The PDK used here is ASAP7 with modified .lib files: the timing, capacitance and power values were changed, while the .lef, .gds and wire RC files are unchanged. All results below are for the modified .lib, and differ from what the original PDK gives.

### config.mk
export PLATFORM = asap7
export DESIGN_NAME = mandelbrot_iter_ctrl
export DESIGN_NICKNAME = d
export VERILOG_FILES = /design/src/rtl/mandelbrot_iter_ctrl.sv
export SDC_FILE = /design/constraint.sdc
export NUM_CORES = 1
export LEC_CHECK = 0
export ABC_CLOCK_PERIOD_IN_PS = 150
export BC_NLDM_LIB_FILES = /design/modified/asap7sc7p5t_AO_RVT_FF_nldm_211120.lib /design/modified/asap7sc7p5t_INVBUF_RVT_FF_nldm_220122.lib /design/modified/asap7sc7p5t_OA_RVT_FF_nldm_211120.lib /design/modified/asap7sc7p5t_SIMPLE_RVT_FF_nldm_211120.lib /design/modified/asap7sc7p5t_SEQ_RVT_FF_nldm_220123.lib
export BUFFER_PORTS_ARGS = -buffer_cell BUFx2_ASAP7_75t_R
export CAP_MARGIN = 5
export CORE_ASPECT_RATIO = 0.8
export CORE_MARGIN = 1.5
export CORE_UTILIZATION = 41
export CORNER = BC
export DETAILED_ROUTE_END_ITERATION = 8
export GPL_TIMING_DRIVEN = 0
export MAX_ROUTING_LAYER = M5
export PLACE_DENSITY = 0.65
export RECOVER_POWER = 100
export SLEW_MARGIN = 20
export SYNTH_ARGS = -nofsm -noshare
export SYNTH_HDL_FRONTEND = slang
export SYNTH_SLANG_ARGS = --single-unit
### constraint.sdc
# times in ps, capacitances in fF
create_clock -name clk -period 150 [get_ports clk]
set_input_delay 7.5 -clock clk [delete_from_list [all_inputs] [get_ports clk]]
set_output_delay 7.5 -clock clk [all_outputs]
set_load 0.5 [all_outputs]
### src/rtl/mandelbrot_iter_ctrl.sv
// Iteration controller for a Mandelbrot pixel engine: it sequences one ALU step per clock,
// detects escape or the iteration limit, and hands the count to the consumer.
module mandelbrot_iter_ctrl #(
    parameter int WIDTH  = 8,
    parameter int ITER_W = 6
) (
    input  logic              clk,
    input  logic              rst_n,
    input  logic              in_valid,
    output logic              in_ready,
    input  logic [WIDTH-1:0]  in_cr,
    input  logic [WIDTH-1:0]  in_ci,
    input  logic [ITER_W-1:0] in_max_iter,
    output logic [WIDTH-1:0]  alu_cr,
    output logic [WIDTH-1:0]  alu_ci,
    output logic [WIDTH-1:0]  alu_zr,
    output logic [WIDTH-1:0]  alu_zi,
    input  logic [WIDTH-1:0]  alu_out_zr,
    input  logic [WIDTH-1:0]  alu_out_zi,
    input  logic              alu_size,
    input  logic              alu_overflow,
    output logic              out_valid,
    input  logic              out_ready,
    output logic [ITER_W-1:0] out_iter,
    output logic              out_escaped,
    output logic              busy
);

    typedef enum logic [1:0] {IDLE, ITER, DONE} state_e;

    state_e            state_q, state_d;
    logic [WIDTH-1:0]  cr_q, cr_d, ci_q, ci_d, zr_q, zr_d, zi_q, zi_d;
    logic [ITER_W-1:0] max_q, max_d, cnt_q, cnt_d, iter_q, iter_d;
    logic              esc_q, esc_d;
    logic [ITER_W-1:0] cnt_inc;

    // cnt never exceeds max_q, so this increment cannot wrap in practice
    assign cnt_inc = cnt_q + ITER_W'(1);

    always_ff @(posedge clk or negedge rst_n) begin
        if (!rst_n) begin
            state_q <= IDLE;
            cr_q    <= '0;
            ci_q    <= '0;
            zr_q    <= '0;
            zi_q    <= '0;
            max_q   <= '0;
            cnt_q   <= '0;
            iter_q  <= '0;
            esc_q   <= 1'b0;
        end else begin
            state_q <= state_d;
            cr_q    <= cr_d;
            ci_q    <= ci_d;
            zr_q    <= zr_d;
            zi_q    <= zi_d;
            max_q   <= max_d;
            cnt_q   <= cnt_d;
            iter_q  <= iter_d;
            esc_q   <= esc_d;
        end
    end

    always_comb begin
        state_d = state_q;
        cr_d    = cr_q;
        ci_d    = ci_q;
        zr_d    = zr_q;
        zi_d    = zi_q;
        max_d   = max_q;
        cnt_d   = cnt_q;
        iter_d  = iter_q;
        esc_d   = esc_q;
        case (state_q)
            IDLE: begin
                if (in_valid) begin
                    cr_d  = in_cr;
                    ci_d  = in_ci;
                    max_d = in_max_iter;
                    zr_d  = '0;
                    zi_d  = '0;
                    cnt_d = '0;
                    // A zero limit finishes immediately without touching the ALU
                    if (in_max_iter == '0) begin
                        iter_d  = '0;
                        esc_d   = 1'b0;
                        state_d = DONE;
                    end else begin
                        state_d = ITER;
                    end
                end
            end
            ITER: begin
                // Escape wins over the limit, and the diverging z is not committed
                if (alu_size || alu_overflow) begin
                    iter_d  = cnt_q;
                    esc_d   = 1'b1;
                    state_d = DONE;
                end else begin
                    zr_d  = alu_out_zr;
                    zi_d  = alu_out_zi;
                    cnt_d = cnt_inc;
                    if (cnt_inc == max_q) begin
                        iter_d  = max_q;
                        esc_d   = 1'b0;
                        state_d = DONE;
                    end
                end
            end
            DONE: begin
                if (out_ready) state_d = IDLE;
            end
            default: state_d = IDLE;
        endcase
    end

    always_comb begin
        in_ready  = (state_q == IDLE);
        out_valid = (state_q == DONE);
        busy      = (state_q == ITER) || (state_q == DONE);
    end

    assign alu_cr      = cr_q;
    assign alu_ci      = ci_q;
    assign alu_zr      = zr_q;
    assign alu_zi      = zi_q;
    assign out_iter    = iter_q;
    assign out_escaped = esc_q;

endmodule

### asap7_excerpts/config.mk
# From asap7/config.mk (excerpt)
# A value set with ?= is a default, which the design's own settings replace.
export DONT_USE_CELLS          = *x1p*_ASAP7* *xp*_ASAP7*
export DONT_USE_CELLS          += SDF* ICG*
export MIN_ROUTING_LAYER       ?= M2
export MIN_CLK_ROUTING_LAYER   ?= M4
export MAX_ROUTING_LAYER       ?= M7
### asap7_excerpts/tech.lef
# From asap7/lef/asap7_tech_1x_201209.lef (excerpt)
LAYER M1
  TYPE ROUTING ;
  DIRECTION VERTICAL ;
  PITCH 0.036 ;
  WIDTH 0.018 ;
END M1
LAYER M2
  TYPE ROUTING ;
  DIRECTION HORIZONTAL ;
  WIDTH 0.018 ;
  PITCH 0.045 0.036 ;
END M2
LAYER M3
  TYPE ROUTING ;
  DIRECTION VERTICAL ;
  PITCH 0.036 ;
  WIDTH 0.018 ;
END M3
LAYER M4
  TYPE ROUTING ;
  DIRECTION HORIZONTAL ;
  PITCH 0.048 ;
  WIDTH 0.024 ;
END M4
LAYER M5
  TYPE ROUTING ;
  DIRECTION VERTICAL ;
  PITCH 0.048 ;
  WIDTH 0.024 ;
END M5
LAYER M6
  TYPE ROUTING ;
  DIRECTION HORIZONTAL ;
  PITCH 0.064 ;
  WIDTH 0.032 ;
END M6
LAYER M7
  TYPE ROUTING ;
  DIRECTION VERTICAL ;
  PITCH 0.064 ;
  WIDTH 0.032 ;
  TYPE ROUTING ;
  DIRECTION VERTICAL ;
END M7
# From asap7/lef/asap7sc7p5t_28_R_1x_220121a.lef (excerpt)
SITE asap7sc7p5t
  CLASS CORE ;
  SIZE 0.054 BY 0.270 ;
END asap7sc7p5t
### asap7_excerpts/setRC.tcl
# From asap7/setRC.tcl (excerpt)
# kohm/um and fF/um, for estimates until the routed wires are extracted.
set_layer_rc -layer M2 -resistance 4.62311E-02 -capacitance 1.84542E-01
set_layer_rc -layer M3 -resistance 3.63251E-02 -capacitance 1.53955E-01
set_layer_rc -layer M4 -resistance 2.03083E-02 -capacitance 1.89434E-01
set_layer_rc -layer M5 -resistance 1.93005E-02 -capacitance 1.71593E-01
set_layer_rc -layer M6 -resistance 1.18619E-02 -capacitance 1.76146E-01
set_layer_rc -layer M7 -resistance 1.25311E-02 -capacitance 1.47030E-01
set_wire_rc -signal -resistance 3.23151E-02 -capacitance 1.73323E-01
set_wire_rc -clock -resistance 5.13971E-02 -capacitance 1.44549E-01
### asap7_excerpts/modified/cells.lib
/* Modified .lib (not the original ASAP7 values) */
/* An excerpt, not the whole library; the values are the modified ones that the flow read. Cells:
   for some kinds of gate, the type with the most instances after synthesis of the first run. It
   also covers part of the worst setup path after layout of the first run. Some of that path's arcs
   have their delay table, with only the index points near the path's slews and loads. Where several
   tables fit an arc's edges, the slowest sets its delay; tables that set no delay on this path are
   left out. Further tables are examples, with their first few index points only. All files have the
   units and conditions of the first. Other cells, attributes and tables are omitted. */
/* /design/modified/asap7sc7p5t_AO_RVT_FF_nldm_211120.lib (modified) */
library (asap7sc7p5t_AO_RVT_FF_nldm_211120) {
  delay_model : table_lookup;
  capacitive_load_unit (1,ff);
  leakage_power_unit : "1pW";
  time_unit : "1ps";
  voltage_unit : "1V";
  nom_voltage : 0.77;
  lu_table_template (delay_template_7x7_x1) {
    variable_1 : input_net_transition;
    variable_2 : total_output_net_capacitance;
  }
  power_lut_template (power_template_7x7_x1) {
    variable_1 : input_transition_time;
    variable_2 : total_output_net_capacitance;
  }
  cell (AO21x1_ASAP7_75t_R) {
    area : 0.08748;
    leakage_power () {
      value : 50.0292;
    }
    pin (Y) {
      direction : output;
      function : "(A1 * A2) + (B)";
      timing () {
        related_pin : "B";
        timing_sense : positive_unate;
        timing_type : combinational;
        when : "(!A1 * A2)";
        cell_fall (delay_template_7x7_x1) {
          index_1 ("10, 20");
          index_2 ("0.72, 1.44");
          values ( \
            "11.1095, 12.6169", \
            "12.5506, 14.073" \
          );
        }
      }
      internal_power () {
        related_pin : "B";
        when : "(!A1 * !A2)";
        rise_power (power_template_7x7_x1) {
          index_1 ("5, 10");
          index_2 ("0.72, 1.44");
          values ( \
            "0.143247, 0.149986", \
            "0.136369, 0.141915" \
          );
        }
      }
    }
    pin (A1) {
      direction : input;
      capacitance : 0.601408;
    }
    pin (A2) {
      direction : input;
      capacitance : 0.615148;
    }
    pin (B) {
      direction : input;
      capacitance : 0.615429;
    }
  }
}
/* /design/modified/asap7sc7p5t_INVBUF_RVT_FF_nldm_220122.lib (modified) */
library (asap7sc7p5t_INVBUF_RVT_FF_nldm_211120) {
  lu_table_template (delay_template_7x7_x1) {
    variable_1 : input_net_transition;
    variable_2 : total_output_net_capacitance;
  }
  power_lut_template (power_template_7x7_x1) {
    variable_1 : input_transition_time;
    variable_2 : total_output_net_capacitance;
  }
  cell (BUFx2_ASAP7_75t_R) {
    area : 0.0729;
    leakage_power () {
      value : 40.8799;
    }
    pin (Y) {
      direction : output;
      function : "A";
      timing () {
        related_pin : "A";
        timing_sense : positive_unate;
        timing_type : combinational;
        cell_fall (delay_template_7x7_x1) {
          index_1 ("10, 20");
          index_2 ("5.76, 11.52");
          values ( \
            "15.7735, 20.9784", \
            "18.1262, 23.2995" \
          );
        }
      }
    }
    pin (A) {
      direction : input;
      capacitance : 0.571272;
    }
  }
  cell (INVx1_ASAP7_75t_R) {
    area : 0.04374;
    leakage_power () {
      value : 21.5267;
    }
    pin (Y) {
      direction : output;
      function : "!A";
      timing () {
        related_pin : "A";
        timing_sense : negative_unate;
        timing_type : combinational;
        cell_rise (delay_template_7x7_x1) {
          index_1 ("10, 20, 40");
          index_2 ("2.88, 5.76");
          values ( \
            "8.93762, 14.3333", \
            "11.4128, 16.8113", \
            "15.2229, 21.7321" \
          );
        }
      }
      internal_power () {
        related_pin : "A";
        rise_power (power_template_7x7_x1) {
          index_1 ("5, 10");
          index_2 ("0.72, 1.44, 2.88");
          values ( \
            "0.213876, 0.220273, 0.225521", \
            "0.205926, 0.209776, 0.213672" \
          );
        }
      }
    }
    pin (A) {
      direction : input;
      capacitance : 0.69739;
    }
  }
}
/* /design/modified/asap7sc7p5t_OA_RVT_FF_nldm_211120.lib (modified) */
library (asap7sc7p5t_OA_RVT_FF_nldm_211120) {
  lu_table_template (delay_template_7x7_x1) {
    variable_1 : input_net_transition;
    variable_2 : total_output_net_capacitance;
  }
  cell (OA211x2_ASAP7_75t_R) {
    area : 0.11664;
    leakage_power () {
      value : 76.909;
    }
    pin (Y) {
      direction : output;
      function : "(A1 * B * C) + (A2 * B * C)";
    }
    pin (A1) {
      direction : input;
      capacitance : 0.530343;
    }
    pin (A2) {
      direction : input;
      capacitance : 0.559011;
    }
    pin (B) {
      direction : input;
      capacitance : 0.428277;
    }
    pin (C) {
      direction : input;
      capacitance : 0.438316;
    }
  }
  cell (OA21x2_ASAP7_75t_R) {
    area : 0.10206;
    pin (Y) {
      direction : output;
      function : "(A1 * B) + (A2 * B)";
      timing () {
        related_pin : "A2";
        timing_sense : positive_unate;
        timing_type : combinational;
        cell_fall (delay_template_7x7_x1) {
          index_1 ("5, 10, 20");
          index_2 ("1.44, 2.88");
          values ( \
            "11.1479, 12.788", \
            "12.07, 13.6765", \
            "14.0499, 15.6642" \
          );
        }
      }
    }
    pin (A1) {
      direction : input;
      capacitance : 0.60599;
    }
    pin (A2) {
      direction : input;
      capacitance : 0.63552;
    }
    pin (B) {
      direction : input;
      capacitance : 0.623595;
    }
  }
}
/* /design/modified/asap7sc7p5t_SIMPLE_RVT_FF_nldm_211120.lib (modified) */
library (asap7sc7p5t_SIMPLE_RVT_FF_nldm_250407) {
  lu_table_template (delay_template_7x7) {
    variable_1 : input_net_transition;
    variable_2 : total_output_net_capacitance;
  }
  cell (AND3x1_ASAP7_75t_R) {
    area : 0.08748;
    pin (Y) {
      direction : output;
      function : "(A * B * C)";
      timing () {
        related_pin : "A";
        timing_sense : positive_unate;
        timing_type : combinational;
        cell_rise (delay_template_7x7) {
          index_1 ("20, 40, 80");
          index_2 ("0.72, 1.44");
          values ( \
            "13.6942, 15.4917", \
            "16.0493, 17.8648", \
            "19.3851, 21.2193" \
          );
        }
      }
    }
    pin (A) {
      direction : input;
      capacitance : 0.646789;
    }
    pin (B) {
      direction : input;
      capacitance : 0.606323;
    }
    pin (C) {
      direction : input;
      capacitance : 0.638963;
    }
  }
  cell (AND4x1_ASAP7_75t_R) {
    area : 0.10206;
    cell_leakage_power : 39.5519;
    leakage_power () {
      value : 39.5519;
    }
    pin (Y) {
      direction : output;
      function : "(A * B * C * D)";
    }
    pin (A) {
      direction : input;
      capacitance : 0.651014;
    }
    pin (B) {
      direction : input;
      capacitance : 0.60772;
    }
    pin (C) {
      direction : input;
      capacitance : 0.60599;
    }
    pin (D) {
      direction : input;
      capacitance : 0.623755;
    }
  }
  cell (NAND2x1_ASAP7_75t_R) {
    area : 0.08748;
    cell_leakage_power : 28.4789;
    leakage_power () {
      value : 28.4789;
    }
    pin (Y) {
      direction : output;
      function : "(!A) + (!B)";
      timing () {
        related_pin : "A";
        timing_sense : negative_unate;
        timing_type : combinational;
        cell_rise (delay_template_7x7) {
          index_1 ("5, 10, 20");
          index_2 ("0.72, 1.44, 2.88");
          values ( \
            "6.04885, 7.61062, 10.6465", \
            "7.3273, 8.8984, 11.9549", \
            "9.58955, 11.4589, 14.6359" \
          );
        }
      }
    }
    pin (A) {
      direction : input;
      capacitance : 1.18688;
    }
    pin (B) {
      direction : input;
      capacitance : 1.1886;
    }
  }
  cell (NOR2x1_ASAP7_75t_R) {
    area : 0.08748;
    cell_leakage_power : 31.1936;
    leakage_power () {
      value : 31.1936;
    }
    pin (Y) {
      direction : output;
      function : "(!A * !B)";
      timing () {
        related_pin : "A";
        timing_sense : negative_unate;
        timing_type : combinational;
        cell_fall (delay_template_7x7) {
          index_1 ("10, 20, 40");
          index_2 ("2.88, 5.76");
          values ( \
            "7.41992, 11.0822", \
            "9.11731, 12.8021", \
            "11.7972, 16.1825" \
          );
        }
      }
    }
    pin (A) {
      direction : input;
      capacitance : 1.00228;
    }
    pin (B) {
      direction : input;
      capacitance : 1.01585;
    }
  }
  cell (OR4x1_ASAP7_75t_R) {
    area : 0.10206;
    cell_leakage_power : 44.3886;
    leakage_power () {
      value : 44.3886;
    }
    pin (Y) {
      direction : output;
      function : "(A) + (B) + (C) + (D)";
      timing () {
        related_pin : "A";
        timing_sense : positive_unate;
        timing_type : combinational;
        cell_rise (delay_template_7x7) {
          index_1 ("5, 10");
          index_2 ("0.72, 1.44");
          values ( \
            "5.73939, 6.92442", \
            "6.55945, 7.7459" \
          );
        }
      }
    }
    pin (A) {
      direction : input;
      capacitance : 0.854009;
    }
    pin (B) {
      direction : input;
      capacitance : 0.797739;
    }
    pin (C) {
      direction : input;
      capacitance : 0.796034;
    }
    pin (D) {
      direction : input;
      capacitance : 0.819576;
    }
  }
  cell (TIEHIx1_ASAP7_75t_R) {
    area : 0.04374;
    cell_leakage_power : 0.371884;
    leakage_power () {
      value : 0.371884;
    }
    pin (H) {
      direction : output;
      function : "1";
    }
  }
  cell (XNOR2x2_ASAP7_75t_R) {
    area : 0.16038;
    cell_leakage_power : 104.968;
    leakage_power () {
      value : 104.968;
    }
    pin (Y) {
      direction : output;
      function : "(A * B) + (!A * !B)";
      timing () {
        related_pin : "A";
        timing_sense : non_unate;
        timing_type : combinational;
        cell_rise (delay_template_7x7) {
          index_1 ("5, 10, 20");
          index_2 ("1.44, 2.88, 5.76");
          values ( \
            "10.575, 11.7314, 13.8075", \
            "11.1643, 12.3234, 14.3974", \
            "12.1956, 13.3532, 15.4326" \
          );
        }
      }
    }
    pin (A) {
      direction : input;
      capacitance : 1.04977;
    }
    pin (B) {
      direction : input;
      capacitance : 0.98391;
    }
  }
}
/* /design/modified/asap7sc7p5t_SEQ_RVT_FF_nldm_220123.lib (modified) */
library (asap7sc7p5t_SEQ_RVT_FF_nldm_220123) {
  lu_table_template (delay_template_7x7) {
    variable_1 : input_net_transition;
    variable_2 : total_output_net_capacitance;
  }
  power_lut_template (passive_power_template_7x1) {
    variable_1 : input_transition_time;
  }
  cell (DFFASRHQNx1_ASAP7_75t_R) {
    area : 0.37908;
    leakage_power () {
      value : 158.257;
    }
    pin (QN) {
      direction : output;
      function : "IQN";
      timing () {
        related_pin : "CLK";
        timing_sense : non_unate;
        timing_type : rising_edge;
        cell_fall (delay_template_7x7) {
          index_1 ("10, 20");
          index_2 ("1.44, 2.88, 5.76, 11.52");
          values ( \
            "27.7054, 31.8744, 38.2304, 48.4837", \
            "29.5508, 33.7254, 40.0818, 50.3333" \
          );
        }
      }
    }
    pin (CLK) {
      direction : input;
      capacitance : 0.644035;
      internal_power () {
        when : "(!D * !RESETN * !SETN * !QN)";
        rise_power (passive_power_template_7x1) {
          index_1 ("5, 10, 20");
          values ( \
            "0.625515, 0.616464, 0.607698" \
          );
        }
      }
    }
    pin (D) {
      direction : input;
      capacitance : 0.797989;
    }
    pin (RESETN) {
      direction : input;
      capacitance : 1.02772;
    }
    pin (SETN) {
      direction : input;
      capacitance : 1.49051;
    }
    ff (IQN,IQNN) {
      clear : "!SETN";
      clocked_on : "CLK";
      next_state : "!D";
      preset : "!RESETN";
    }
  }
}
(results with the modified .lib)
; ---- Cells and area after synthesis of the first run, for the excerpt's cell types
[synth_cells_by_type]
columns = cell, count, total_area_um2
row1 = INVx1, 54, 2.362
row2 = DFFASRHQNx1, 53, 20.091
row3 = AO21x1, 28, 2.449
row4 = NOR2x1, 24, 2.100
row5 = BUFx2, 16, 1.166
row6 = OR4x1, 15, 1.531
row7 = AND4x1, 13, 1.327
row8 = OA211x2, 12, 1.400
row9 = XNOR2x2, 6, 0.962
row10 = NAND2x1, 6, 0.525
row11 = OA21x2, 3, 0.306
row12 = AND3x1, 3, 0.262
row13 = TIEHIx1, 1, 0.044
row14 = types not in the excerpt (15), 62, 7.742
row15 = total, 296, 42.267

; ---- Cell delays on the worst setup path of the routed design of the first run
; Loads are pin plus wire capacitance. Wire resistance can move a delay away from a plain table lookup.
[layout_launch]
path_kind = register -> register
launch_clock_arrival_ps = 33.9
[layout_path_arcs]
columns = cell, arc, edge_in_out, input_wire_delay_ps, input_slew_ps, output_load_fF, cell_delay_ps
row1 = DFFASRHQNx1, CLK to QN, rise to fall, 0.0, 19.7, 4.66, 37.3
row2 = INVx1, A to Y, fall to rise, 0.7, 25.1, 4.51, 15.4
row3 = AND3x1, A to Y, rise to rise, 0.3, 23.2, 1.22, 15.3
row4 = BUFx2, A to Y, rise to rise, 0.0, 8.4, 10.99, 19.8
row5 = NOR2x1, A to Y, rise to fall, 0.5, 28.2, 3.05, 10.3
row6 = BUFx2, A to Y, fall to fall, 0.5, 12.9, 6.37, 16.4
row7 = AO21x1, B to Y, fall to fall, 1.0, 15.5, 0.87, 12.2
row8 = OA21x2, A2 to Y, fall to fall, 0.1, 5.7, 1.00, 10.7
[layout_path_end]
t_arrival_ps = 174.6
required_time_ps = 180.8
slack_ps = 6.2

(results with the modified .lib)
==> results of run 1 <==
==> sequential cells by signal, indices dropped and copies added, names as in the netlist <==
register     cells
out_iter         6
out_escaped      1
alu_ci           8
cnt_q            6
alu_zr           8
state_q          2
alu_cr           8
max_q            6
alu_zi           8
==> layout by cell type, fill, tap and decap left out <==
cell type / synthesis / routed
BUFx2: 16 / 204
INVx1: 54 / 54
DFFASRHQNx1: 53 / 53
TIEHIx1: 1 / 53
AO21x1: 28 / 28
NOR2x1: 24 / 24
AO22x1: 18 / 18
OR4x1: 15 / 15
AND4x1: 13 / 13
OA211x2: 12 / 12
OAI21x1: 8 / 8
OR5x1: 7 / 7
XNOR2x2: 6 / 6
NAND2x1: 6 / 6
AND2x2: 5 / 5
OR2x2: 5 / 5
BUFx4: 0 / 5
XOR2x2: 4 / 4
OR3x1: 4 / 4
AND3x1: 3 / 3
OA21x2: 3 / 3
BUFx3: 0 / 3
BUFx6f: 2 / 2
NOR3x1: 2 / 2
BUFx12f: 1 / 2
AO32x1: 2 / 2
XNOR2x1: 1 / 1
OA31x2: 1 / 1
AOI22x1: 1 / 1
==> how the worst min path moves through the flow <==
stage / to / slack (ps) / cells past startpoint
detailed placement: alu_ci[0]$_DFFE_PN0P_ / 19 / 2
floorplan: alu_ci[0]$_DFFE_PN0P_ / -4 / 0
CTS: alu_zi[2]$_DFFE_PN0P_ / 0.2 / 4
finish: alu_ci[1]$_DFFE_PN0P_ / -11 / 1
global route: alu_cr[5]$_DFFE_PN0P_ / 0.2 / 4
global placement: alu_ci[0]$_DFFE_PN0P_ / 19 / 2
==> power by group <==
group,internal (mW),total (mW),switching [mW]
sequential,1.46,1.64,0.185
clock,0.220,0.419,0.199
combinational,1.25,2.00,0.754
total,2.92,4.06,1.14
==> through the flow <==
step / worst slack, ps / std cells
CTS: 4.86 / 606
floorplan: 21.2 / 348
finish: 6.21 / 610
global route: 1.83 / 610
global placement: 9.94 / 499
detailed placement: 8.75 / 499
==> kinds of logic after synthesis <==
family          count (synthesis)  synth area share
simple gates                   84             0.192
buf+inv                        74            0.0993
compound gates                 73             0.190
flops                          53             0.475
xor+xnor                       11            0.0421
other cells                     1           0.00103
==> synth_stat cells <==
master	number
OR2x2	5
INVx1	54
TIEHIx1	1
XNOR2x1	1
OA211x2	12
XOR2x2	4
BUFx2	16
NOR2x1	24
AO22x1	18
BUFx6f	2
OA31x2	1
OA21x2	3
AO32x1	2
OAI21x1	8
AO21x1	28
AND4x1	13
DFFASRHQNx1	53
OR4x1	15
OR5x1	7
AND3x1	3
AOI22x1	1
BUFx12f	1
AND2x2	5
XNOR2x2	6
NOR3x1	2
BUFx4f	1
OR3x1	4
NAND2x1	6
==> worst max-delay path: stages (launching register included) <==
cell and delay (ps):
DFFASRHQNx1 37, INVx1 15, AND3x1 15, BUFx2 20
NOR2x1 10, BUFx2 16, AO21x1 12, OA21x2 11
==> layout make-up <==
class / count / area share
sequential: 53 / 0.329
multi-input combinational: 168 / 0.294
timing repair buffer: 188 / 0.225
inverter: 54 / 0.0387
tie: 53 / 0.0379
tap: 66 / 0.0315
buffer: 20 / 0.0282
clock buffer: 8 / 0.0165
==> per-layer routing <==
| layer | up-vias | wire length, um | track usage |
|---|---|---|---|
| M1 | 1446 | - | - |
| M2 | 1978 | 429 | 0.175 |
| M3 | 233 | 484 | 0.142 |
| M4 | 44 | 94 | 0.0242 |
| M5 | 0 | 33 | 0.0150 |
| M6 | 0 | 0 | - |
| M7 | - | 0 | - |
==> repair_timing <==
item | in CTS | in global routing
setup buffers | 0 | 2
setup endpoints to repair | 0 | 5
hold endpoints to repair | 40 | 2
hold buffers | 99 | 2
gates resized for setup | 0 | 0
==> results.txt, run 1 <==
----------------------------------------------------
[GRT]
  Total overflow reported by the global router ... 0
  Pin count of the biggest net entering global routing ... 54
  Via count of the first global-routing pass ... 3522
  Wire length of the first global-routing pass ... 1690 um
  Global Route Usage Sum ... 0.0950

[Floorplan]
  Area of the placeable core ... roughly 100 sq um
  Std-Cell Rows ... 33
  Initial core utilization ... 0.420
  Die boundary height ... around 12 um
  Full die area ... about 170 sq um
  Number of placed I/O pins ... 86
  Die span in x ... 14.4 um

[Worst setup path]
  Termination of the worst setup path ... cnt_q[4]$_DFFE_PN0P_
  Maximum fanout along the worst path ... 10
  Flop2flop setup slack ... approximately 6.2 ps
  FF-to-FF Start ... state_q[0]$_DFFE_PN0P_
  Kind of launch point of the worst setup path ... flop
  Worst setup path category ... reg -> reg
  Startpoint of the worst setup timing path ... state_q[0]$_DFFE_PN0P_
  Worst flop-to-flop path endpoint ... cnt_q[4]$_DFFE_PN0P_
  Endpoint type of the worst setup path ... flop
  Required time of the critical path ... between 150 and 200 ps
  Reg2Reg Depth ... 7
  Data arrival, critical path ... between 150 and 200 ps

[Synthesis]
  Top cell type's share of synthesized area ... 0.475
  Area of the mapped netlist ... approximately 42 sq um
  Mean Syn Cell Area ... ~0.14 sq um
  Largest area contributor in the synthesized netlist ... DFFASRHQNx1
  Top area cells in the synthesized netlist ... DFFASRHQNx1, AO21x1, AO22x1
  Fraction of the yosys area taken by sequential cells ... 0.475
  Number of synthesis warnings ... 1
  Unique masters post-synth ... 28
  Cell count after synthesis ... 296
  FF+latch count, synth ... 53

[Power]
  Sum of internal, switching and leakage power ... 4.06 mW
  Worst IR drop on VDD ... 21300 uV
  Power density relative to cell area ... roughly 66000 mW/mm^2
  Leakage ... between 15 and 20 nW

[STA]
  Post-route fraction of the period consumed by the critical path ... 0.959
  Clock skew ... between 3 and 4 ps
  Tightest slew margin relative to the limit ... 0.275
  Final Setup Violations ... 0
  Number of max-slew violations in the final report ... 0
  Post-layout minimum cycle time ... roughly 140 ps
  Final Hold Violating Endpoints ... 6
  RSZ-0062 raised after global routing ... false
  Total negative slack ... 0 ps
  Smallest hold slack ... -11.3 ps
  Highest attainable clock frequency ... 6950 MHz
  Slew of the pin with the lowest slew margin ... about 230 ps

[Placed design]
  Cell area after placement ... ~53 sq um
  Global placement routability congestion ... between 0.6 and 0.7
  Port-buffer cells ... 85
  HPWL after detailed placement ... 731 um

[Routing]
  Average wire length per cell after detail routing ... about 1.7 um
  Initial DRT Pass Iterations ... 4
  Antenna viol nets, final ... 0
  Wire length after detailed routing ... between 1000 and 1500 um
  Count of unresolved DRC violations after routing ... 0
  First-iteration detailed-routing DRC count ... between 70 and 80
  Routed vias/inst ... 6.07
  Total number of vias ... between 3k and 4k

[CTS]
  Number of buffers created by CTS ... 5
  H-tree depth reported by CTS ... 2
  Total number of clock tree sinks ... 53
  Clk Tree Root Cell ... BUFx4
  Clock latency on the worst-skew pair ... between 30 and 40 ps
  TritonCTS clock tree ... built
  Number of buffers on the longest clock path ... 2
  Clock-pin transition on the worst setup and hold timing paths ... 20 ps

[Finish]
  Proportion of layout cells with a drive suffix above 1 ... 0.463
  Post-layout instance area ... 61.1 sq um
  Number of antenna diodes ... 0
  Sequential standard cell area ... roughly 20 sq um
  Finished Core Util ... 0.608
  Final net count ... 587
  Final-layout fill cell count ... approximately 570
  Total area of multi-input combinational cells ... between 15 and 20 sq um
  P&R area growth vs syn ... 44.5%

[Min path]
  Type of the worst min-delay path ... in -> async

[Run status]
  Violations in the final reports ... hold timing
  Outcome ... finished with violations

[Run]
  MaxCap Viol Count ... 0

----------------------------------------------------
Note: power is estimated with default switching activity, not from simulation.
==> run 2, diff against run 1 <==
--- a/config.mk
+++ b/config.mk
@@ -7,16 +7,15 @@
 export LEC_CHECK = 0
 export ABC_CLOCK_PERIOD_IN_PS = 150
 export BC_NLDM_LIB_FILES = /design/modified/asap7sc7p5t_AO_RVT_FF_nldm_211120.lib /design/modified/asap7sc7p5t_INVBUF_RVT_FF_nldm_220122.lib /design/modified/asap7sc7p5t_OA_RVT_FF_nldm_211120.lib /design/modified/asap7sc7p5t_SIMPLE_RVT_FF_nldm_211120.lib /design/modified/asap7sc7p5t_SEQ_RVT_FF_nldm_220123.lib
-export BUFFER_PORTS_ARGS = -buffer_cell BUFx2_ASAP7_75t_R
 export CAP_MARGIN = 5
 export CORE_ASPECT_RATIO = 0.8
 export CORE_MARGIN = 1.5
 export CORE_UTILIZATION = 41
 export CORNER = BC
 export DETAILED_ROUTE_END_ITERATION = 8
+export DONT_BUFFER_PORTS = 1
 export GPL_TIMING_DRIVEN = 0
 export MAX_ROUTING_LAYER = M5
-export PLACE_DENSITY = 0.65
 export RECOVER_POWER = 100
 export SLEW_MARGIN = 20
 export SYNTH_ARGS = -nofsm -noshare
(results with the modified .lib)
==> run 2 against run 1 <==
The run still ends with hold timing unresolved. Worst hold slack improved by 5.7 ps. Via count fell by 0.27%. Combinational power fell by 6%. Register-to-register slack improved by 2 ps. Critical path type unchanged. Largest power group unchanged.
==> results.txt, run 2 (synthesis gave the netlist of run 1 again) <==
----------------------------------------------------
[Run status]
  Outcome ... finished with violations (unchanged)
  Violations in the final reports ... hold timing (unchanged)

[Routing]
  Count of unresolved DRC violations after routing ... 0 (unchanged)
  M2 layer wirelength in the final routing ... 446 um (was 429 um)
  Routed wl M4 ... 101 um (was 94 um)
  Routed vias/inst ... 6.36 (was 6.07)
  Wire length after detailed routing ... 1100 um (was 1040 um)
  Average wire length per cell after detail routing ... 1.90 um (was 1.71 um)
  Max layer used ... M5 (unchanged)
  Initial DRT Pass Iterations ... 4 (unchanged)
  Total number of vias ... 3691 (was 3701)
  First-iteration detailed-routing DRC count ... 86 (was 74)
  M3 routed wirelength ... 511 um (was 484 um)
  Antenna viol nets, final ... 0 (unchanged)

[GRT]
  Via count of the first global-routing pass ... 3295 (was 3522)
  Wire length of the first global-routing pass ... 1600 um (was 1690 um)
  Total overflow reported by the global router ... 0 (unchanged)
  Pin count of the biggest net entering global routing ... 54 (unchanged)
  Global Route Usage Sum ... 0.0911 (was 0.0950)

[Worst setup path]
  Cell repeated most along the worst path ... BUFx2 (unchanged)
  Worst flop-to-flop path endpoint ... alu_zi[2]$_DFFE_PN0P_ (was cnt_q[4]$_DFFE_PN0P_)
  Highest cell delay on the worst timing path ... 34 ps (was 37 ps)
  Flop2flop setup slack ... 8 ps (was 6 ps)
  Required time of the critical path ... 181 ps (about the same)
  FF-to-FF Start ... state_q[0]$_DFFE_PN0P_ (unchanged)
  Worst setup path category ... reg -> reg (unchanged)
  Buffer and inverter count on the worst path ... 4 (was 3)
  Critical-path cell with the highest stage delay ... DFFASRHQNx1 (unchanged)
  Cells traversed along the worst timing path ... INVx1 > AND3x1 > BUFx2 > NOR2x1 > BUFx2 > AO22x1 > BUFx2 (was INVx1 > AND3x1 > BUFx2 > NOR2x1 > BUFx2 > AO21x1 > OA21x2)
  Data arrival, critical path ... 173 ps (was 175 ps)
  Kind of cell adding the most delay to the critical path ... buffers and inverters (unchanged)
  Endpoint type of the worst setup path ... flop (unchanged)
  Maximum fanout along the worst path ... 10 (unchanged)
  Reg2Reg Depth ... 7 (unchanged)
  Kind of launch point of the worst setup path ... flop (unchanged)

[STA]
  Clock skew ... 3.98 ps (was 3.19 ps)
  Smallest hold slack ... -5.58 ps (was -11.3 ps)
  Tightest slew margin relative to the limit ... 0.314 (was 0.275)
  Post-route fraction of the period consumed by the critical path ... 0.945 (was 0.959)
  Final Hold Violating Endpoints ... 7 (was 6)
  Highest attainable clock frequency ... 7060 MHz (was 6950 MHz)
  RSZ-0062 raised after global routing ... false (unchanged)
  Total negative slack ... 0 ps (unchanged)
  Number of max-slew violations in the final report ... 0 (unchanged)
  Slew of the pin with the lowest slew margin ... 220 ps (was 232 ps)
  Final Setup Violations ... 0 (unchanged)
  Post-layout minimum cycle time ... 142 ps (was 144 ps)

[CTS]
  Total number of clock tree sinks ... 53 (unchanged)
  Number of buffers created by CTS ... 5 (unchanged)
  Clk Tree Root Cell ... BUFx4 (unchanged)
  Number of buffers on the longest clock path ... 2 (unchanged)
  H-tree depth reported by CTS ... 2 (unchanged)
  Clock latency on the worst-skew pair ... 35 ps (was 34 ps)
  Count of cells resized by post-cts repair ... 0 (unchanged)
  Clock-pin transition on the worst setup and hold timing paths ... 22 ps (was 20 ps)
  TritonCTS clock tree ... built (unchanged)

[Floorplan]
  Initial core utilization ... 0.420 (unchanged)
  Area of the placeable core ... 101 sq um (unchanged)
  Number of placed I/O pins ... 86 (unchanged)
  Std-Cell Rows ... 33 (unchanged)
  Full die area ... 173 sq um (unchanged)
  Die boundary height ... 12.1 um (unchanged)
  Die span in x ... 14.4 um (unchanged)

[Finish]
  Leading cell types in the layout, fill and taps excluded ... BUFx2, INVx1, DFFASRHQNx1, TIEHIx1, AO21x1 (unchanged)
  Final net count ... 557 (was 587)
  Proportion of layout cells with a drive suffix above 1 ... 0.432 (was 0.463)
  Leading cell type in the layout, fill and taps excluded ... BUFx2 (unchanged)
  Number of antenna diodes ... 0 (unchanged)
  P&R area growth vs syn ... 39.0% (was 44.5%)
  Post-layout instance area ... 58.8 sq um (was 61.1 sq um)

[Run]
  MaxCap Viol Count ... 0 (unchanged)

[Power]
  Leakage ... 17.2 nW (was 17.9 nW)
  Power density relative to cell area ... 65900 mW/mm^2 (was 66500 mW/mm^2)
  Worst IR drop on VDD ... 22100 uV (was 21300 uV)

[Placed design]
  Cell area after placement ... 46.5 sq um (was 52.7 sq um)
  Global placement routability congestion ... 0.624 (was 0.628)
  Port-buffer cells ... 0 (was 85)
  HPWL after detailed placement ... 691 um (was 731 um)

[Min path]
  Type of the worst min-delay path ... in -> async (unchanged)

----------------------------------------------------
[run 2: where the power goes]
group	switching, mW	leakage [nW]	internal (mW)	total (mW)
Combinational	0.734	12.1	1.14	1.88
Sequential	0.184	4.83	1.46	1.64
Clock	0.202	0.294	0.152	0.354
Total	1.12	17.2	2.75	3.87
[run 2: how the worst max path moves through the flow]
stage / from / end / slack, ps / cells past startpoint
2_1_floorplan: state_q[0]$_DFFE_PN0P_ / cnt_q[4]$_DFFE_PN0P_ / 21 / 7
3_3_place_gp: state_q[0]$_DFFE_PN0P_ / cnt_q[4]$_DFFE_PN0P_ / 10 / 7
3_5_place_dp: state_q[0]$_DFFE_PN0P_ / cnt_q[4]$_DFFE_PN0P_ / 9 / 7
4_1_cts: state_q[0]$_DFFE_PN0P_ / alu_zi[2]$_DFFE_PN0P_ / 5 / 7
5_1_grt: cnt_q[1]$_DFFE_PN0P_ / state_q[1]$_DFFE_PN0P_ / 3 / 8
6_report: state_q[0]$_DFFE_PN0P_ / alu_zi[2]$_DFFE_PN0P_ / 8 / 7
[run 2: cell type report]
class                      count  area [sq um]
multi-input combinational    168          17.9
buffer                        20          1.79
clock buffer                   7         0.685
tie                           53          2.32
sequential                    53          20.1
timing repair buffer         158          11.5
clock inverter                 1         0.102
inverter                      54          2.36
tap                           66          1.92
fill                         516          41.8
[run 2: timing repair]
item                                    4_1_cts  5_1_grt
endpoints found under the hold margin        96       29
endpoints found under the setup margin        0       10
setup buffers                                 0        3
hold buffers                                101       54
[run 2: per-layer routing]
layer | GRT usage | vias to the layer above
M7 | - | -
M6 | - | 0
M5 | 0.0167 | 0
M4 | 0.0238 | 45
M3 | 0.134 | 244
M2 | 0.167 | 2016
M1 | - | 1386
[run 2: through the flow]
step | std cells | setup WS, ps | util | total power, mW
6_report | 580 | 8.31 | 0.584 | 3.87
3_5_place_dp | 414 | 8.83 | 0.462 | 3.20
2_1_floorplan | 348 | 21.2 | - | 3.05
5_1_grt | 580 | 3.38 | 0.584 | 3.98
3_3_place_gp | 414 | 9.66 | 0.462 | 3.18
4_1_cts | 523 | 4.58 | 0.543 | 3.81
==> run 3, diff against run 2 <==
==> constraint.sdc (replaced) <==
# times in ps, capacitances in fF
create_clock -name clk -period 150 [get_ports clk]
set_input_delay 15 -clock clk [delete_from_list [all_inputs] [get_ports clk]]
set_output_delay 15 -clock clk [all_outputs]
set_load 0.5 [all_outputs]
(results with the modified .lib)
==> run 3 against run 2 <==
The run now ends clean. Total power decreased by 0.41%. Count of clock-buffer cells in the layout did not move. Non-clock buffer count is 34 lower. Sequential share of layout area grew 1.5 points. Setup slack gained 0.11 ps. Wire length is 6.1% lower. Via count decreased by 6.0%. Flip-flop and latch count did not move. Clock power hardly changed. Register-to-register slack hardly changed. Clock skew rose by 0.22 ps. Die area unchanged. Largest cell class unchanged.
==> results.txt, run 3 (synthesis gave the netlist of run 1 again) <==
----------------------------------------------------
[Run status]
  Outcome ... complete, no violations (was finished with violations)

[Floorplan]
  Initial core utilization ... 0.420 (unchanged)
  Number of placed I/O pins ... 86 (unchanged)
  Die boundary height ... 12.1 um (unchanged)
  Full die area ... 173 sq um (unchanged)
  Die span in x ... 14.4 um (unchanged)
  Std-Cell Rows ... 33 (unchanged)
  Area of the placeable core ... 101 sq um (unchanged)

[STA]
  Smallest hold slack ... 5.19 ps (was -5.58 ps)
  Total negative slack ... 0 ps (unchanged)
  RSZ-0062 raised after global routing ... false (unchanged)
  Post-route fraction of the period consumed by the critical path ... 0.944 (was 0.945)
  Clock skew ... 4.20 ps (was 3.98 ps)
  Tightest slew margin relative to the limit ... 0.381 (was 0.314)
  Final Setup Violations ... 0 (unchanged)
  Number of max-slew violations in the final report ... 0 (unchanged)
  Final Hold Violating Endpoints ... 0 (was 7)
  Highest attainable clock frequency ... 7060 MHz (about the same)
  Final Worst Setup Slack ... 8.42 ps (was 8.31 ps)
  Slew of the pin with the lowest slew margin ... 198 ps (was 220 ps)
  Post-layout minimum cycle time ... 142 ps (about the same)

[CTS]
  Clk Tree Root Cell ... BUFx4 (unchanged)
  Count of cells resized by post-cts repair ... 0 (unchanged)
  Number of buffers created by CTS ... 5 (unchanged)
  Clock-pin transition on the worst setup and hold timing paths ... 22 ps (about the same)
  Clock latency on the worst-skew pair ... 35 ps (about the same)
  TritonCTS clock tree ... built (unchanged)
  Total number of clock tree sinks ... 53 (unchanged)
  H-tree depth reported by CTS ... 2 (unchanged)
  Number of buffers on the longest clock path ... 2 (unchanged)

[Routing]
  Total number of vias ... 3470 (was 3691)
  First-iteration detailed-routing DRC count ... 78 (was 86)
  Count of unresolved DRC violations after routing ... 0 (unchanged)
  Routed vias/inst ... 6.36 (about the same)
  Initial DRT Pass Iterations ... 4 (unchanged)
  Wire length after detailed routing ... 1040 um (was 1100 um)
  Average wire length per cell after detail routing ... 1.90 um (about the same)
  Antenna viol nets, final ... 0 (unchanged)

[GRT]
  Via count of the first global-routing pass ... 3250 (was 3295)
  Wire length of the first global-routing pass ... 1600 um (about the same)
  Total overflow reported by the global router ... 0 (unchanged)
  Pin count of the biggest net entering global routing ... 54 (unchanged)
  Global Route Usage Sum ... 0.0899 (was 0.0911)

[Finish]
  P&R area growth vs syn ... 33.2% (was 39.0%)
  Final net count ... 523 (was 557)
  Leading cell type in the layout, fill and taps excluded ... BUFx2 (unchanged)
  Leading cell types in the layout, fill and taps excluded ... BUFx2, INVx1, DFFASRHQNx1, TIEHIx1, AO21x1 (unchanged)
  Number of antenna diodes ... 0 (unchanged)
  Proportion of layout cells with a drive suffix above 1 ... 0.392 (was 0.432)

[Placed design]
  Port-buffer cells ... 0 (unchanged)
  HPWL after detailed placement ... 691 um (unchanged)
  Global placement routability congestion ... 0.624 (unchanged)
  Minimum setup slack after placement ... 8.83 ps (unchanged)

[Worst setup path]
  Endpoint type of the worst setup path ... flop (unchanged)
  Critical path depth in cells ... 7 (unchanged)
  Kind of cell adding the most delay to the critical path ... buffers and inverters (unchanged)
  Required time of the critical path ... 181 ps (about the same)
  Reg2Reg Depth ... 7 (unchanged)
  Data arrival, critical path ... 173 ps (about the same)
  Cell repeated most along the worst path ... BUFx2 (unchanged)
  Kind of launch point of the worst setup path ... flop (unchanged)
  Cells traversed along the worst timing path ... INVx1 > AND3x1 > BUFx2 > NOR2x1 > BUFx2 > AO22x1 > BUFx2 (unchanged)
  Highest cell delay on the worst timing path ... 34 ps (about the same)
  Critical-path cell with the highest stage delay ... DFFASRHQNx1 (unchanged)
  Buffer and inverter count on the worst path ... 4 (unchanged)
  Maximum fanout along the worst path ... 10 (unchanged)
  Worst setup path category ... reg -> reg (unchanged)

[Min path]
  Type of the worst min-delay path ... in -> reg (was in -> async)
  Worst hold stages ... 4

[Power]
  Leakage ... 16.6 nW (was 17.2 nW)
  Sum of internal, switching and leakage power ... 3.86 mW (was 3.87 mW)
  Worst IR drop on VDD ... 22500 uV (was 22100 uV)
  Power density relative to cell area ... 68600 mW/mm^2 (was 65900 mW/mm^2)

[Run]
  MaxCap Viol Count ... 0 (unchanged)

----------------------------------------------------
## run 3: cell types whose count changed in the layout (fill, tap and decap cells not counted)
cell | before | now
BUFx2 | 173 | 139
## run 3: worst paths after layout
check	startpoint	end	slack [ps]
max reg2reg	state_q[0]$_DFFE_PN0P_	alu_zi[1]$_DFFE_PN0P_	8
min in group asynchronous	rst_n	out_iter[4]$_DFFE_PN0P_	7
max in group asynchronous	rst_n	cnt_q[3]$_DFFE_PN0P_	90
max	state_q[0]$_DFFE_PN0P_	alu_zi[1]$_DFFE_PN0P_	8
min	in_ci[3]	alu_ci[3]$_DFFE_PN0P_	5
min reg2reg	cnt_q[4]$_DFFE_PN0P_	cnt_q[4]$_DFFE_PN0P_	38
## run 3: timing repair
| item | CTS | global route |
|---|---|---|
| hold buffers | 101 | 20 |
| endpoints found under the hold margin | 93 | 20 |
| endpoints found under the setup margin | 0 | 17 |
| setup buffers | 0 | 3 |
## run 3: where the power goes
part           switching [mW]  internal, mW
logic                   0.727          1.14
registers               0.181          1.46
clock network           0.201         0.152
## run 3: routing by layer
| layer | track usage | wire length (um) |
|---|---|---|
| M4 | 0.0290 | 101 |
| M5 | 0.0171 | 46 |
| M7 | - | 0 |
| M6 | - | 0 |
| M2 | 0.168 | 430 |
| M3 | 0.125 | 456 |
## run 3: tightest hold or removal path, cell delays in order
cell and delay, ps:
BUFx2 8, BUFx2 9, AO21x1 9, BUFx2 9
## run 3: metrics by stage
| stage | instances | util | area [sq um] |
|---|---|---|---|
| 3_5_place_dp | 414 | 0.462 | 46.5 |
| 2_1_floorplan | 348 | - | 44.5 |
| 3_3_place_gp | 414 | 0.462 | 46.5 |
| 5_1_grt | 546 | 0.560 | 56.3 |
| 4_1_cts | 523 | 0.543 | 54.6 |
| 6_report | 546 | 0.560 | 56.3 |
## run 3: cell type report
class / count / area, sq um
Inverter: 54 / 2.36
Tie cell: 53 / 2.32
Clock buffer: 7 / 0.685
Multi-Input combinational cell: 168 / 17.9
Sequential cell: 53 / 20.1
Clock inverter: 1 / 0.102
Buffer: 20 / 1.79
Fill cell: 536 / 44.3
Timing Repair Buffer: 124 / 9.07
Tap cell: 66 / 1.92
